--- config.mk ---
export PLATFORM = asap7
export DESIGN_NAME = uart_rx_packer
export DESIGN_NICKNAME = d
export VERILOG_FILES = /design/src/rtl/uart_pkg.sv /design/src/rtl/uart_rx.sv /design/src/rtl/uart_rx_packer.sv
export SDC_FILE = /design/constraint.sdc
export NUM_CORES = 1
export LEC_CHECK = 0
export BUFFER_PORTS_ARGS = -buffer_cell BUFx2_ASAP7_75t_R
export CORE_MARGIN = 1.5
export CORE_UTILIZATION = 56
export CORNER = WC
export CTS_BUF_LIST = BUFx8_ASAP7_75t_R
export DETAILED_ROUTE_END_ITERATION = 16
export PLACE_DENSITY_LB_ADDON = 0.05
export SYNTH_ARGS = -nofsm -noshare
export SYNTH_HDL_FRONTEND = slang
export SYNTH_HIERARCHICAL = 1
export SYNTH_MINIMUM_KEEP_SIZE = 0
export SYNTH_SLANG_ARGS = --single-unit
--- constraint.sdc ---
# times in ps, capacitances in fF
create_clock -name i_clk -period 430 [get_ports i_clk]
set_input_delay 86 -clock i_clk [delete_from_list [all_inputs] [get_ports i_clk]]
set_output_delay 86 -clock i_clk [all_outputs]
set_load 1 [all_outputs]
--- src/rtl/uart_pkg.sv ---
// Shared definitions for the debug UART receive and transmit wrappers.
//   - rx_state_e  : bit-level receiver FSM states
//   - G_UART_IWS  : UART character width (bits per frame payload)
//   - thold_width : width of the AXIS thold field for a given tdata width
package uart_pkg;

  localparam int G_UART_IWS = 8;

  typedef enum logic [2:0] {
    RX_IDLE,
    RX_START,
    RX_DATA,
    RX_STOP,
    RX_BREAK
  } rx_state_e;

  // thold encodes "k valid low bytes", so it needs room for 1..N-1.
  function automatic int thold_width(input int tdata_size);
    return (tdata_size / 8 > 2) ? $clog2(tdata_size / 8) : 1;
  endfunction

endpackage

--- src/rtl/uart_rx.sv ---
// 8N1 serial receiver: 2-FF synchronizer plus bit-level FSM.
// Ports:
//   i_clk, i_arst_n : clock, asynchronous active-low reset
//   i_rxd           : raw serial input, idle high
//   o_byte          : last received byte (valid when o_strobe is high)
//   o_strobe        : 1-cycle pulse, byte received with a good stop bit
//   o_frame_err     : 1-cycle pulse, stop bit sampled low
//   o_busy          : FSM not in IDLE
module uart_rx
  import uart_pkg::*;
#(
  parameter int CLKS_PER_BIT = 16
) (
  input  logic                  i_clk,
  input  logic                  i_arst_n,
  input  logic                  i_rxd,
  output logic [G_UART_IWS-1:0] o_byte,
  output logic                  o_strobe,
  output logic                  o_frame_err,
  output logic                  o_busy
);

  localparam int CW = $clog2(CLKS_PER_BIT);
  localparam int BW = $clog2(G_UART_IWS);
  localparam logic [CW-1:0] HALF_M1 = CW'(CLKS_PER_BIT / 2 - 1);
  localparam logic [CW-1:0] FULL_M1 = CW'(CLKS_PER_BIT - 1);
  localparam logic [BW-1:0] LAST_BIT = BW'(G_UART_IWS - 1);

  logic [1:0]            sync_q;
  logic                  rxd_s;
  rx_state_e             state_q, state_d;
  logic [CW-1:0]         clk_cnt_q, clk_cnt_d;
  logic [BW-1:0]         bit_cnt_q, bit_cnt_d;
  logic [G_UART_IWS-1:0] shreg_q, shreg_d;
  logic                  strobe_q, strobe_d;
  logic                  ferr_q, ferr_d;

  assign rxd_s = sync_q[1];

  always_ff @(posedge i_clk or negedge i_arst_n) begin
    if (!i_arst_n) begin
      sync_q    <= 2'b11;
      state_q   <= RX_IDLE;
      clk_cnt_q <= '0;
      bit_cnt_q <= '0;
      shreg_q   <= '0;
      strobe_q  <= 1'b0;
      ferr_q    <= 1'b0;
    end else begin
      sync_q    <= {sync_q[0], i_rxd};
      state_q   <= state_d;
      clk_cnt_q <= clk_cnt_d;
      bit_cnt_q <= bit_cnt_d;
      shreg_q   <= shreg_d;
      strobe_q  <= strobe_d;
      ferr_q    <= ferr_d;
    end
  end

  always_comb begin
    state_d   = state_q;
    clk_cnt_d = clk_cnt_q;
    bit_cnt_d = bit_cnt_q;
    shreg_d   = shreg_q;
    strobe_d  = 1'b0;
    ferr_d    = 1'b0;
    unique case (state_q)
      RX_IDLE: begin
        if (!rxd_s) begin
          state_d   = RX_START;
          clk_cnt_d = '0;
          bit_cnt_d = '0;
        end
      end
      RX_START: begin
        // Re-check half a bit in: a line that is already high again was a glitch.
        if (clk_cnt_q == HALF_M1) begin
          clk_cnt_d = '0;
          state_d   = rxd_s ? RX_IDLE : RX_DATA;
        end else begin
          clk_cnt_d = clk_cnt_q + 1'b1;
        end
      end
      RX_DATA: begin
        if (clk_cnt_q == FULL_M1) begin
          clk_cnt_d = '0;
          shreg_d   = {rxd_s, shreg_q[G_UART_IWS-1:1]};
          if (bit_cnt_q == LAST_BIT) state_d = RX_STOP;
          else                       bit_cnt_d = bit_cnt_q + 1'b1;
        end else begin
          clk_cnt_d = clk_cnt_q + 1'b1;
        end
      end
      RX_STOP: begin
        if (clk_cnt_q == FULL_M1) begin
          clk_cnt_d = '0;
          if (rxd_s) begin
            strobe_d = 1'b1;
            state_d  = RX_IDLE;
          end else begin
            ferr_d  = 1'b1;
            state_d = RX_BREAK;
          end
        end else begin
          clk_cnt_d = clk_cnt_q + 1'b1;
        end
      end
      RX_BREAK: begin
        // A held-low line must go high before another start bit is accepted.
        if (rxd_s) state_d = RX_IDLE;
      end
      default: state_d = RX_IDLE;
    endcase
  end

  assign o_byte      = shreg_q;
  assign o_strobe    = strobe_q;
  assign o_frame_err = ferr_q;
  assign o_busy      = (state_q != RX_IDLE);

endmodule

--- src/rtl/uart_rx_packer.sv ---
// Debug UART receive path: serial 8N1 receiver feeding a byte packer that
// emits G_AXIS_TDATA_SIZE-bit AXIS words, first byte in [7:0]. A partial
// word is flushed after an idle-line timeout with thold = number of bytes.
// Ports:
//   i_clk, i_arst_n   : clock, asynchronous active-low reset
//   i_rxd             : serial input, idle high
//   i_m_axis_tready   : sink ready
//   o_m_axis_tvalid/tdata/thold : AXIS word (thold 0 = all bytes valid)
//   o_rxd_busy        : receiver mid-frame
//   o_rx_frame_err    : 1-cycle pulse, bad stop bit
//   o_rx_overrun      : 1-cycle pulse, received byte dropped
module uart_rx_packer
  import uart_pkg::*;
#(
  parameter int CLKS_PER_BIT        = 16,
  parameter int G_AXIS_TDATA_SIZE   = 32,
  parameter int G_AXIS_THOLD_SIZE   = thold_width(G_AXIS_TDATA_SIZE),
  parameter int G_IDLE_TIMEOUT_BITS = 20
) (
  input  logic                         i_clk,
  input  logic                         i_arst_n,
  input  logic                         i_rxd,
  input  logic                         i_m_axis_tready,
  output logic                         o_m_axis_tvalid,
  output logic [G_AXIS_TDATA_SIZE-1:0] o_m_axis_tdata,
  output logic [G_AXIS_THOLD_SIZE-1:0] o_m_axis_thold,
  output logic                         o_rxd_busy,
  output logic                         o_rx_frame_err,
  output logic                         o_rx_overrun
);

  localparam int N      = G_AXIS_TDATA_SIZE / 8;
  localparam int CNT_W  = $clog2(N + 1);
  localparam int TO_MAX = G_IDLE_TIMEOUT_BITS * CLKS_PER_BIT;
  localparam int TO_W   = $clog2(TO_MAX + 1);

  logic [G_UART_IWS-1:0]        rx_byte;
  logic                         rx_strobe, rx_ferr, rx_busy;

  logic [CNT_W-1:0]             cnt_q, cnt_d, wr_cnt;
  logic [G_AXIS_TDATA_SIZE-1:0] pack_q, pack_d, wr_data, nxt;
  logic [TO_W-1:0]              to_q, to_d;
  logic                         tvalid_q, tvalid_d;
  logic [G_AXIS_TDATA_SIZE-1:0] tdata_q, tdata_d;
  logic [G_AXIS_THOLD_SIZE-1:0] thold_q, thold_d;
  logic                         ovr_q, ovr_d;
  logic                         out_free, full, to_hit, loaded;

  uart_rx #(.CLKS_PER_BIT(CLKS_PER_BIT)) u_rx (
    .i_clk       (i_clk),
    .i_arst_n    (i_arst_n),
    .i_rxd       (i_rxd),
    .o_byte      (rx_byte),
    .o_strobe    (rx_strobe),
    .o_frame_err (rx_ferr),
    .o_busy      (rx_busy)
  );

  assign out_free = !tvalid_q || i_m_axis_tready;
  assign full     = (cnt_q == CNT_W'(N));
  assign to_hit   = (to_q == TO_W'(TO_MAX));

  always_ff @(posedge i_clk or negedge i_arst_n) begin
    if (!i_arst_n) begin
      cnt_q    <= '0;
      pack_q   <= '0;
      to_q     <= '0;
      tvalid_q <= 1'b0;
      tdata_q  <= '0;
      thold_q  <= '0;
      ovr_q    <= 1'b0;
    end else begin
      cnt_q    <= cnt_d;
      pack_q   <= pack_d;
      to_q     <= to_d;
      tvalid_q <= tvalid_d;
      tdata_q  <= tdata_d;
      thold_q  <= thold_d;
      ovr_q    <= ovr_d;
    end
  end

  always_comb begin
    cnt_d    = cnt_q;
    pack_d   = pack_q;
    tvalid_d = tvalid_q;
    tdata_d  = tdata_q;
    thold_d  = thold_q;
    ovr_d    = 1'b0;
    loaded   = 1'b0;
    wr_cnt   = cnt_q;
    wr_data  = pack_q;
    nxt      = '0;

    if (tvalid_q && i_m_axis_tready) tvalid_d = 1'b0;

    // Idle timer runs only while the line is idle and a partial word waits;
    // it saturates so a flush blocked by a busy output register still happens.
    if (rx_busy || cnt_q == '0 || full) to_d = '0;
    else if (!to_hit)                    to_d = to_q + 1'b1;
    else                                 to_d = to_q;

    // Move a pending full word, or flush a timed-out partial word.
    if (full) begin
      if (out_free) begin
        tvalid_d = 1'b1;
        tdata_d  = pack_q;
        thold_d  = '0;
        loaded   = 1'b1;
      end
    end else if (cnt_q != '0 && to_hit && out_free) begin
      tvalid_d = 1'b1;
      tdata_d  = pack_q;
      thold_d  = G_AXIS_THOLD_SIZE'(cnt_q);
      loaded   = 1'b1;
      to_d     = '0;
    end
    if (loaded) begin
      wr_cnt  = '0;
      wr_data = '0;
      cnt_d   = '0;
      pack_d  = '0;
    end

    // Incoming byte lands in the packer as it looks after any transfer above.
    if (rx_strobe) begin
      if (full && !out_free) begin
        ovr_d = 1'b1;
      end else begin
        nxt = wr_data;
        for (int i = 0; i < N; i++) begin
          if (wr_cnt == CNT_W'(i)) nxt[8*i +: 8] = rx_byte;
        end
        // Completing a word with a free output register skips the pending
        // state so tvalid follows the last byte by one cycle.
        if (wr_cnt == CNT_W'(N - 1) && out_free && !loaded) begin
          tvalid_d = 1'b1;
          tdata_d  = nxt;
          thold_d  = '0;
          cnt_d    = '0;
          pack_d   = '0;
        end else begin
          cnt_d  = wr_cnt + 1'b1;
          pack_d = nxt;
        end
      end
    end
  end

  assign o_m_axis_tvalid = tvalid_q;
  assign o_m_axis_tdata  = tdata_q;
  assign o_m_axis_thold  = thold_q;
  assign o_rxd_busy      = rx_busy;
  assign o_rx_frame_err  = rx_ferr;
  assign o_rx_overrun    = ovr_q;

endmodule

--- asap7_excerpts/config.mk ---
# Some lines of asap7/config.mk
# A value set with ?= is a default, which the design's own settings replace.
export DONT_USE_CELLS          = *x1p*_ASAP7* *xp*_ASAP7*
export DONT_USE_CELLS          += SDF* ICG*
export PLACE_DENSITY ?= 0.60
export MIN_ROUTING_LAYER       ?= M2
export MIN_CLK_ROUTING_LAYER   ?= M4
export MAX_ROUTING_LAYER       ?= M7
--- asap7_excerpts/tech.lef ---
# Some lines of asap7/lef/asap7_tech_1x_201209.lef
LAYER M2
  TYPE ROUTING ;
  DIRECTION HORIZONTAL ;
  WIDTH 0.018 ;
  PITCH 0.045 0.036 ;
END M2
LAYER M3
  TYPE ROUTING ;
  DIRECTION VERTICAL ;
  PITCH 0.036 ;
  WIDTH 0.018 ;
END M3
LAYER M4
  TYPE ROUTING ;
  DIRECTION HORIZONTAL ;
  PITCH 0.048 ;
  WIDTH 0.024 ;
END M4
LAYER M5
  TYPE ROUTING ;
  DIRECTION VERTICAL ;
  PITCH 0.048 ;
  WIDTH 0.024 ;
END M5
LAYER M6
  TYPE ROUTING ;
  DIRECTION HORIZONTAL ;
  PITCH 0.064 ;
  WIDTH 0.032 ;
END M6
LAYER M7
  TYPE ROUTING ;
  DIRECTION VERTICAL ;
  PITCH 0.064 ;
  WIDTH 0.032 ;
  TYPE ROUTING ;
  DIRECTION VERTICAL ;
END M7
# Some lines of asap7/lef/asap7sc7p5t_28_R_1x_220121a.lef
SITE asap7sc7p5t
  CLASS CORE ;
  SIZE 0.054 BY 0.270 ;
END asap7sc7p5t
--- asap7_excerpts/setRC.tcl ---
# Some lines of asap7/setRC.tcl
# kohm/um and fF/um, for estimates until the routed wires are extracted.
set_layer_rc -layer M2 -resistance 4.62311E-02 -capacitance 1.84542E-01
set_layer_rc -layer M3 -resistance 3.63251E-02 -capacitance 1.53955E-01
set_layer_rc -layer M4 -resistance 2.03083E-02 -capacitance 1.89434E-01
set_layer_rc -layer M5 -resistance 1.93005E-02 -capacitance 1.71593E-01
set_layer_rc -layer M6 -resistance 1.18619E-02 -capacitance 1.76146E-01
set_layer_rc -layer M7 -resistance 1.25311E-02 -capacitance 1.47030E-01
set_wire_rc -signal -resistance 3.23151E-02 -capacitance 1.73323E-01
set_wire_rc -clock -resistance 5.13971E-02 -capacitance 1.44549E-01
--- asap7_excerpts/cells.lib ---
/* An excerpt, not the whole library; the values are those that the flow read. Cells: for some kinds
   of gate, the type with the most instances after synthesis. Some cells of the worst setup path
   after synthesis are included. Some of that path's arcs have their delay table, with only the
   index points near the path's slews and loads. Of an arc's conditions, only those that set its
   delay on the path are kept. Units and nominal conditions, the same in each file, are given once.
   Other cells, attributes and tables are omitted. */
/* asap7/lib/NLDM/asap7sc7p5t_AO_RVT_SS_nldm_211120.lib.gz */
library (asap7sc7p5t_AO_RVT_SS_nldm_211120) {
  delay_model : table_lookup;
  capacitive_load_unit (1,ff);
  leakage_power_unit : "1pW";
  time_unit : "1ps";
  voltage_unit : "1V";
  nom_temperature : 100;
  nom_voltage : 0.63;
  operating_conditions (PVT_0P63V_100C) {
    process : 1;
    temperature : 100;
    voltage : 0.63;
  }
  lu_table_template (delay_template_7x7_x1) {
    variable_1 : input_net_transition;
    variable_2 : total_output_net_capacitance;
  }
  cell (AO21x1_ASAP7_75t_R) {
    area : 0.08748;
    leakage_power () {
      value : 1595.57;
    }
    pin (Y) {
      direction : output;
      function : "(A1 * A2) + (B)";
      max_capacitance : 46.08;
      timing () {
        related_pin : "B";
        timing_sense : positive_unate;
        timing_type : combinational;
        when : "(!A1 * A2)";
        cell_fall (delay_template_7x7_x1) {
          index_1 ("5, 10, 20");
          index_2 ("0.72, 1.44, 2.88");
          values ( \
            "31.2939, 35.9284, 43.8623", \
            "32.5565, 37.1781, 45.1118", \
            "34.9007, 39.5338, 47.4676" \
          );
        }
      }
    }
    pin (A1) {
      direction : input;
      capacitance : 0.514506;
      rise_capacitance : 0.514506;
      fall_capacitance : 0.50706;
    }
    pin (A2) {
      direction : input;
      capacitance : 0.528252;
      rise_capacitance : 0.528014;
      fall_capacitance : 0.528252;
    }
    pin (B) {
      direction : input;
      capacitance : 0.529141;
      rise_capacitance : 0.525341;
      fall_capacitance : 0.529141;
    }
  }
  cell (AO32x1_ASAP7_75t_R) {
    area : 0.11664;
    pin (Y) {
      direction : output;
      function : "(A1 * A2 * A3) + (B1 * B2)";
      max_capacitance : 46.08;
      timing () {
        related_pin : "A2";
        timing_sense : positive_unate;
        timing_type : combinational;
        when : "(A1 * A3 * B1 * !B2)";
        cell_rise (delay_template_7x7_x1) {
          index_1 ("40, 80");
          index_2 ("0.72, 1.44");
          values ( \
            "41.4981, 47.4199", \
            "49.4339, 55.4756" \
          );
        }
      }
    }
    pin (A1) {
      direction : input;
      capacitance : 0.466978;
      rise_capacitance : 0.464106;
      fall_capacitance : 0.466978;
    }
    pin (A2) {
      direction : input;
      capacitance : 0.382854;
      rise_capacitance : 0.382854;
      fall_capacitance : 0.380172;
    }
    pin (A3) {
      direction : input;
      capacitance : 0.431154;
      rise_capacitance : 0.431154;
      fall_capacitance : 0.427334;
    }
    pin (B1) {
      direction : input;
      capacitance : 0.415392;
      rise_capacitance : 0.415392;
      fall_capacitance : 0.415157;
    }
    pin (B2) {
      direction : input;
      capacitance : 0.373094;
      rise_capacitance : 0.373094;
      fall_capacitance : 0.368904;
    }
  }
}
/* asap7/lib/NLDM/asap7sc7p5t_INVBUF_RVT_SS_nldm_220122.lib.gz */
library (asap7sc7p5t_INVBUF_RVT_SS_nldm_211120) {
  lu_table_template (delay_template_7x7_x1) {
    variable_1 : input_net_transition;
    variable_2 : total_output_net_capacitance;
  }
  cell (BUFx2_ASAP7_75t_R) {
    area : 0.0729;
    pin (Y) {
      direction : output;
      function : "A";
      max_capacitance : 92.16;
      timing () {
        related_pin : "A";
        timing_sense : positive_unate;
        timing_type : combinational;
        cell_rise (delay_template_7x7_x1) {
          index_1 ("40, 80, 160");
          index_2 ("2.88, 5.76, 11.52");
          values ( \
            "41.9959, 51.6744, 70.2806", \
            "52.3365, 62.1418, 80.8792", \
            "66.7068, 76.5867, 95.437" \
          );
        }
      }
    }
    pin (A) {
      direction : input;
      capacitance : 0.5065;
      rise_capacitance : 0.5065;
      fall_capacitance : 0.506375;
    }
  }
  cell (INVx1_ASAP7_75t_R) {
    area : 0.04374;
    leakage_power () {
      value : 707.158;
    }
    pin (Y) {
      direction : output;
      function : "!A";
      max_capacitance : 46.08;
    }
    pin (A) {
      direction : input;
      capacitance : 0.578766;
      rise_capacitance : 0.578766;
      fall_capacitance : 0.578112;
    }
  }
}
/* asap7/lib/NLDM/asap7sc7p5t_SEQ_RVT_SS_nldm_220123.lib */
library (asap7sc7p5t_SEQ_RVT_SS_nldm_220123) {
  lu_table_template (delay_template_7x7) {
    variable_1 : input_net_transition;
    variable_2 : total_output_net_capacitance;
  }
  cell (DFFASRHQNx1_ASAP7_75t_R) {
    area : 0.37908;
    leakage_power () {
      value : 4004.39;
    }
    pin (QN) {
      direction : output;
      function : "IQN";
      max_capacitance : 46.08;
      timing () {
        related_pin : "CLK";
        timing_sense : non_unate;
        timing_type : rising_edge;
        cell_fall (delay_template_7x7) {
          index_1 ("5, 10, 20");
          index_2 ("2.88, 5.76, 11.52");
          values ( \
            "103.894, 124.444, 157.11", \
            "105.75, 126.286, 158.988", \
            "109.433, 129.978, 162.66" \
          );
        }
      }
    }
    pin (CLK) {
      direction : input;
      capacitance : 0.433982;
      rise_capacitance : 0.433982;
      fall_capacitance : 0.433396;
    }
    pin (D) {
      direction : input;
      capacitance : 0.527811;
      rise_capacitance : 0.527811;
      fall_capacitance : 0.521693;
    }
    pin (RESETN) {
      direction : input;
      capacitance : 0.704025;
      rise_capacitance : 0.704025;
      fall_capacitance : 0.701066;
    }
    pin (SETN) {
      direction : input;
      capacitance : 1.02641;
      rise_capacitance : 1.02641;
      fall_capacitance : 1.0259;
    }
    ff (IQN,IQNN) {
      clear : "!SETN";
      clocked_on : "CLK";
      next_state : "!D";
      preset : "!RESETN";
    }
  }
}
/* asap7/lib/NLDM/asap7sc7p5t_SIMPLE_RVT_SS_nldm_211120.lib.gz */
library (asap7sc7p5t_SIMPLE_RVT_SS_nldm_211120) {
  lu_table_template (delay_template_7x7_x1) {
    variable_1 : input_net_transition;
    variable_2 : total_output_net_capacitance;
  }
  cell (AND2x2_ASAP7_75t_R) {
    area : 0.08748;
    pin (Y) {
      direction : output;
      function : "(A * B)";
      max_capacitance : 92.16;
      timing () {
        related_pin : "B";
        timing_sense : positive_unate;
        timing_type : combinational;
        cell_fall (delay_template_7x7_x1) {
          index_1 ("10, 20");
          index_2 ("1.44, 2.88, 5.76");
          values ( \
            "30.1334, 34.8366, 42.7967", \
            "33.7086, 38.4094, 46.3877" \
          );
        }
      }
    }
    pin (A) {
      direction : input;
      capacitance : 0.447496;
      rise_capacitance : 0.447496;
      fall_capacitance : 0.437154;
    }
    pin (B) {
      direction : input;
      capacitance : 0.490388;
      rise_capacitance : 0.489888;
      fall_capacitance : 0.490388;
    }
  }
  cell (NAND2x1_ASAP7_75t_R) {
    area : 0.08748;
    pin (Y) {
      direction : output;
      function : "(!A) + (!B)";
      max_capacitance : 46.08;
      timing () {
        related_pin : "B";
        timing_sense : negative_unate;
        timing_type : combinational;
        cell_rise (delay_template_7x7_x1) {
          index_1 ("20, 40, 80");
          index_2 ("2.88, 5.76");
          values ( \
            "31.8669, 50.5575", \
            "39.2225, 57.8283", \
            "52.6255, 72.7843" \
          );
        }
      }
    }
    pin (A) {
      direction : input;
      capacitance : 0.924899;
      rise_capacitance : 0.924899;
      fall_capacitance : 0.89242;
    }
    pin (B) {
      direction : input;
      capacitance : 0.924444;
      rise_capacitance : 0.924352;
      fall_capacitance : 0.924444;
    }
  }
}
Word level (Yosys, flattened, before mapping)
Index checks and enable logic that the tools add are counted.
Widths: inputs -> output; s select.
Operators by class
  $add $sub $neg: 4
  equal/unequal tests: 19
  multiplexer cells: 63
  $lt $le $gt $ge: 0
  shift operators: 0
  reductions and logical operators: 24
  bitwise operators: 0
  div/mod/pow operators: 0
  $mul: 0
Operator list (number)
  $mux 32: 10
  $mux 3: 14
  $mux 9: 4
  $mux 8: 4
  $mux 1: 18
  $pmux 3 s5: 1
  $mux 2: 7
  $eq 3x2->1 const B: 4
  $mux 4: 3
  $pmux 4 s3: 1
  $ne 2x1->1 const B: 5
  $add 9x1->9 const B: 1
  $eq 3x3->1 const B: 3
  $eq 9x9->1 const B: 1
  $logic_not 3->1: 3
  $reduce_bool 3->1: 3
  $add 3x1->3 const B: 2
  $eq 3x1->1 const B: 2
  $logic_and 1x1->1: 6
  $pmux 3 s2: 1
  $reduce_and 6->1: 1
  $add 4x1->4 const B: 1
  $eq 4x3->1 const B: 1
  $eq 4x4->1 const B: 1
  other kinds (7): 13
Word-level totals
  bits in registers: 102
  ROM bits: 0
  bits of input ports: 4
  latch bits: 0
  RAM bits: 0
  memories: 0
  output and inout bits: 38
  logic and storage cells: 124

Depth between registers and ports, before layout
  word-level depth: 12
  depth in mapped cells: 8
  mapped depth without buffers: 6

Modules after synthesis
Netlist, hierarchy kept.
Modules (own cells, without submodules)
  uart_rx_packer: area an instance 57.474 µm², times used 1, seq. area each 30.326 µm², cells an instance 374
  uart_rx: area an instance 16.505 µm², times used 1, seq. area each 8.340 µm², cells an instance 111

Least setup slack after synthesis
OpenSTA, ideal clock, no wires.
  kind: register -> register
  from: register cnt_q[1]
  to: register pack_q[22]
  setup time: 33.0 ps
  buffers on the path: 2
  required time: 397.0 ps
  period minus slack after synthesis: 453.2 ps
  slack: -23.2 ps
  arrival time: 420.2 ps
  stages on the path, launching flop included: 8
  path through: DFFASRHQNx1 AND2x4 AND2x2 AO21x1 NAND2x1 BUFx2 AO32x1 BUFx3
On the way
  cells in the longest elaborated chain, start to end: 12
  elaborated cells between the ends (all ways): 18
  those cells by class: eq/ne (3); mux (8); reduce/logical (7)
RTL lines
  start, declared: RTL line uart_rx_packer.sv:40  | logic [CNT_W-1:0] cnt_q, cnt_d, wr_cnt;
  start signal, assigned: RTL line uart_rx_packer.sv:73  | cnt_q <= cnt_d;
  $reduce_bool 3->1: RTL line uart_rx_packer.sv:111  | end else if (cnt_q != '0 && to_hit && out_free) begin
  $logic_and 1x1->1 (2 in series): RTL line uart_rx_packer.sv:111
  $mux 1: RTL line uart_rx_packer.sv:111
  $mux 1: RTL line uart_rx_packer.sv:104  | if (full) begin
  $mux 3: RTL line uart_rx_packer.sv:118  | if (loaded) begin
  $eq 3x2->1: RTL line uart_rx_packer.sv:136  | if (wr_cnt == CNT_W'(N - 1) && out_free && !loaded) begin
  $logic_and 1x1->1 (2 in series): RTL line uart_rx_packer.sv:136
  $mux 32: RTL line uart_rx_packer.sv:136
  $mux 32: RTL line uart_rx_packer.sv:127  | if (full && !out_free) begin
  $mux 32 (*): RTL line uart_rx_packer.sv:126  | if (rx_strobe) begin
  via pack_d[22]: RTL line uart_rx_packer.sv:41  | logic [G_AXIS_TDATA_SIZE-1:0] pack_q, pack_d, wr_data, nxt;
  end signal, assigned: RTL line uart_rx_packer.sv:74  | pack_q <= pack_d;
  end, declared: RTL line uart_rx_packer.sv:41
The timed path passes the listed nets; every way through them passes the cells marked *.
A chain may end at the register's enable or synchronous reset.

Worst setup path in the final report
  from: register cnt_q[0]
  to: register tdata_q[1] (netlist: o_m_axis_tdata[1])
On the way
  cells in the longest elaborated chain, start to end: 12
  elaborated cells between the ends (all ways): 20
  those cells by class: eq/ne (2); mux (10); reduce/logical (8)
RTL lines
  $reduce_bool 3->1: RTL line uart_rx_packer.sv:111
  $logic_and 1x1->1 (2 in series): RTL line uart_rx_packer.sv:111
  $mux 1: RTL line uart_rx_packer.sv:111
  $mux 1: RTL line uart_rx_packer.sv:104
  $mux 3: RTL line uart_rx_packer.sv:118
  $eq 3x2->1: RTL line uart_rx_packer.sv:136
  $logic_and 1x1->1 (2 in series): RTL line uart_rx_packer.sv:136
  $mux 32: RTL line uart_rx_packer.sv:136
  $mux 32: RTL line uart_rx_packer.sv:127
  $mux 32 (*): RTL line uart_rx_packer.sv:126
  end signal, assigned: RTL line uart_rx_packer.sv:77  | tdata_q <= tdata_d;
  end, declared: RTL line uart_rx_packer.sv:44  | logic [G_AXIS_TDATA_SIZE-1:0] tdata_q, tdata_d;
Every way passes the cells marked *; elsewhere a longest branch is shown, timed or not.

Cells and area after synthesis, for the excerpt's cell types
Cells by type
  DFFASRHQNx1: number 102, area of all instances 38.666 µm²
  INVx1: number 87, area of all instances 3.805 µm²
  AO21x1: number 32, area of all instances 2.799 µm²
  AO32x1: number 27, area of all instances 3.149 µm²
  NAND2x1: number 25, area of all instances 2.187 µm²
  BUFx2: number 17, area of all instances 1.239 µm²
  AND2x2: number 16, area of all instances 1.400 µm²
  other types (34): number 179, area of all instances 20.733 µm²
  all cells: number 485, area of all instances 73.979 µm²

Slew, load and delay along the worst setup path after synthesis
OpenSTA, ideal clock, no wires.
Launch
  kind: register -> register
  launch clock arrival: 0.0 ps
Arc by arc
  DFFASRHQNx1: pins CLK->QN, transitions rise->fall, slew at the input 0.0 ps, output load 5.00 fF, arc delay 117.2 ps, arrival at the output 117.2 ps
  AND2x4: pins A->Y, transitions fall->fall, slew at the input 79.9 ps, output load 2.90 fF, arc delay 52.9 ps, arrival at the output 170.1 ps
  AND2x2: pins B->Y, transitions fall->fall, slew at the input 17.7 ps, output load 1.97 fF, arc delay 34.6 ps, arrival at the output 204.7 ps
  AO21x1: pins B->Y, transitions fall->fall, slew at the input 18.2 ps, output load 1.88 fF, arc delay 41.5 ps, arrival at the output 246.3 ps
  NAND2x1: pins B->Y, transitions fall->rise, slew at the input 26.3 ps, output load 3.46 fF, arc delay 37.9 ps, arrival at the output 284.2 ps
  BUFx2: pins A->Y, transitions rise->rise, slew at the input 60.7 ps, output load 8.41 fF, arc delay 65.7 ps, arrival at the output 349.9 ps
  AO32x1: pins A2->Y, transitions rise->rise, slew at the input 65.4 ps, output load 0.59 fF, arc delay 45.4 ps, arrival at the output 395.3 ps
  BUFx3: pins A->Y, transitions rise->rise, slew at the input 20.5 ps, output load 0.53 fF, arc delay 24.9 ps, arrival at the output 420.2 ps
End of the path
  arrival time: 420.2 ps
  required time: 397.0 ps
  slack: -23.2 ps

==> metrics.cfg <==
[yosys]
synth_warnings=33
netlist_area_um2=73.98
synthDistinctLibCells=41
yosysMostFrequentCell=DFFASRHQNx1
synthesis.instances=485
postSynth.asyncResetShare=1.000
synth_top_area_frac=0.5227
ys_top_cells_by_count=102 x DFFASRHQNx1, 87 x INVx1, 32 x AO21x1, 27 x AO32x1, 25 x NAND2x1
synth_seq_cells=102
avgSynthCellArea_um2=0.1525
synth_top_cell_by_area=DFFASRHQNx1
ys_seq_area_frac=0.5227
synth_flop_cell=DFFASRHQNx1
synth_area_leaders=DFFASRHQNx1 52%, INVx1 5.1%, AO32x1 4.3%, AO21x1 3.8%, AND2x4 3.4%

[status]
status=finished clean

[critical_path]
r2r_end=o_m_axis_tdata[1]
crit-reg2reg-launch=cnt_q[0]
worst_setup_path_end_kind=flop
crit_fanout=14
reg2reg_depth=8
cp_data_required_time_ps=479
arrival_ps=472
startpoint_type=flop
critical_path_class=reg2reg
r2r_setup_slack_ps=7

[place]
port_buffers=41
gp_congestion=0.5360
dpl_worst_slack_ps=-2.482
hpwlAfterDp_um=943.7
post_dp_cell_area_um2=83.06

[clock_tree]
postCtsHoldBufs=0
numCtsBuffers=9
clockBufferDepth=2
clkSinkCount=102
root_buffer=BUFx8
cts_tree=done
worst_skew_pair.late_latency_ps=79
htreeDepth=3
path_clk_slew_ps=26

[routing]
antenna_left=0
route.detailed.wl_per_inst_um=1.810
via_count=4805
drc=0
wl_m2_um=506
dr.pass1.iters=4
routed_wl_um=1325
viasPerCell=6.564
wl_m4_um=104
dr_wl_m3_um=682
drtIter0Drc=163

[timing]
grt_setup_unrepaired=true
fmax_mhz=2363
final_hold_viol_count=0
worst_pin_slew_ps=172.1
fin_crit_sh=0.9840
final-max-slew-violation-count=0
fin_skew_ps=5.527
layout_setup_ws_ps=6.871
relSlewSlack=0.4621
holdWs_ps=7.230
period_needed_ps=423.1
setup-violations-final=0

[layout]
layout.nets=648
area_delta_synth_final_pct=16.26
drive_gt1_frac=0.2932
fillers=709
fin_area_um2=86.01
antennaDiodeCount=0
final_core_util=0.6625

[floorplan]
core_um2=129.8
die_h_um=14.49
die_w_um=14.49
rows=42
io_pins=42
dieArea_um2=210.0
initial_utilization=0.5699

[global_route]
gr-total-overflow=0
track_usage=0.07763
grt_max_degree=48
grt_pass1_wl_um=2124
grt_pass1_vias=4388

[power]
pwr-share-comb=0.277
p_total_mw=0.4655
p_int_mw=0.3000
p_sw_mw=0.1645
ir_worst_vdd_v=0.003164
p_sw_frac=0.3534
power_frac_clock=0.292
p_per_area_nw_per_um2=5412
power_frac_seq=0.431
leakage_nw=1002

[flow_run]
max_cap_violations=0

[worst_hold_path]
holdPathStages=1
min_to=u_rx/sync_q[0]
min-delay-start=i_rxd
hp-class=in2reg

-- sequential cells by signal, indices dropped and copies added, names as in the netlist --
signal,cells
to_q,9
o_rx_overrun,1
cnt_q,3
pack_q,32
u_rx/o_byte,8
u_rx/o_frame_err,1
u_rx/clk_cnt_q,4
u_rx/state_q,3
o_m_axis_thold,2
o_m_axis_tdata,32
u_rx/o_strobe,1
o_m_axis_tvalid,1
u_rx/bit_cnt_q,3
u_rx/sync_q,2
-- cell usage in the layout, fill, tap and decap left out, drive strengths merged --
cell	instances
DFFASRHQN	102
OR4	3
XOR2	2
INV	93
OA21	8
AND3	28
AO22	3
AOI21	1
AO21	51
NOR2	21
AOI22	2
TIEHI	102
AND5	2
OAI22	1
NAND2	25
OR5	1
OAI21	3
AND4	5
AO221	10
XNOR2	3
OA211	3
BUF	102
AO33	1
AND2	33
NOR3	2
OR3	8
NAND3	2
OR2	4
AO32	27
-- how the worst max path moves through the flow --
stage / start / to / cells past startpoint
final: cnt_q[0] / o_m_axis_tdata[1] / 8
after global routing: cnt_q[0] / o_m_axis_tdata[1] / 8
after CTS: u_rx/state_q[1] / o_rxd_busy / 4
after detailed placement: to_q[5] / o_m_axis_tdata[11] / 6
after global placement: to_q[4] / o_m_axis_tdata[12] / 6
after floorplan: cnt_q[1] / o_m_axis_tdata[13] / 8
-- logic make-up after synthesis --
family / after synthesis / share of synthesized area
AND/OR/NAND/NOR: 133 / 0.1900
flip-flops: 102 / 0.5227
XOR/XNOR: 5 / 0.01123
other: 2 / 0.001182
AO/OA/AOI/OAI: 110 / 0.1616
buffers and inverters: 133 / 0.1133
-- power groups by stage --
stage / Clock, mW / Combinational (mW) / Sequential (mW)
after floorplan: 0 / 0.102 / 0.203
after global placement: 0 / 0.121 / 0.205
after detailed placement: 0 / 0.123 / 0.206
after CTS: 0.137 / 0.127 / 0.201
after global routing: 0.144 / 0.136 / 0.202
final: 0.136 / 0.129 / 0.201
-- stage by stage --
step / cells / TNS (ps)
finish: 732 / 0
global placement: 709 / 0
global route: 732 / -8.014
detailed placement: 709 / -6.294
floorplan: 585 / -304.1
CTS: 727 / 0
-- routing by layer --
metal  GRT usage  vias to the layer above
M5       0.02261                        2
M1             -                     1797
M7             0                        -
M6             0                        0
M3        0.1626                      249
M2        0.1774                     2723
M4       0.01577                       34
-- worst max-delay path, cell delays in order, from the launching register on --
cell and delay [ps]:
DFFASRHQNx1 95, BUFx3 43, NAND2x1 21, AND2x2 35, AO32x2 71, NOR2x2 26
BUFx6f 39, AND2x2 36, AO21x1 25
-- repair_timing --
action                                  4_1_cts  5_1_grt
setup buffers                                 2        5
endpoints found under the setup margin       18       52
pin swaps                                     1        4
gates cloned                                  1        0
endpoints found under the hold margin         0        0
gates resized for setup                       2        9
-- final cells by class --
| class | instances | area (um^2) | share of cell area |
|---|---|---|---|
| tie | 102 | 4.461 | 0.05187 |
| sequential | 102 | 38.67 | 0.4496 |
| clock buffer | 10 | 1.750 | 0.02034 |
| timing repair buffer | 92 | 7.217 | 0.08391 |
| multi-input combinational | 249 | 27.24 | 0.3167 |
| tap | 84 | 2.449 | 0.02848 |
| clock inverter | 5 | 0.3353 | 0.003899 |
| inverter | 88 | 3.893 | 0.04526 |
Power figures use the tool's default switching activity.
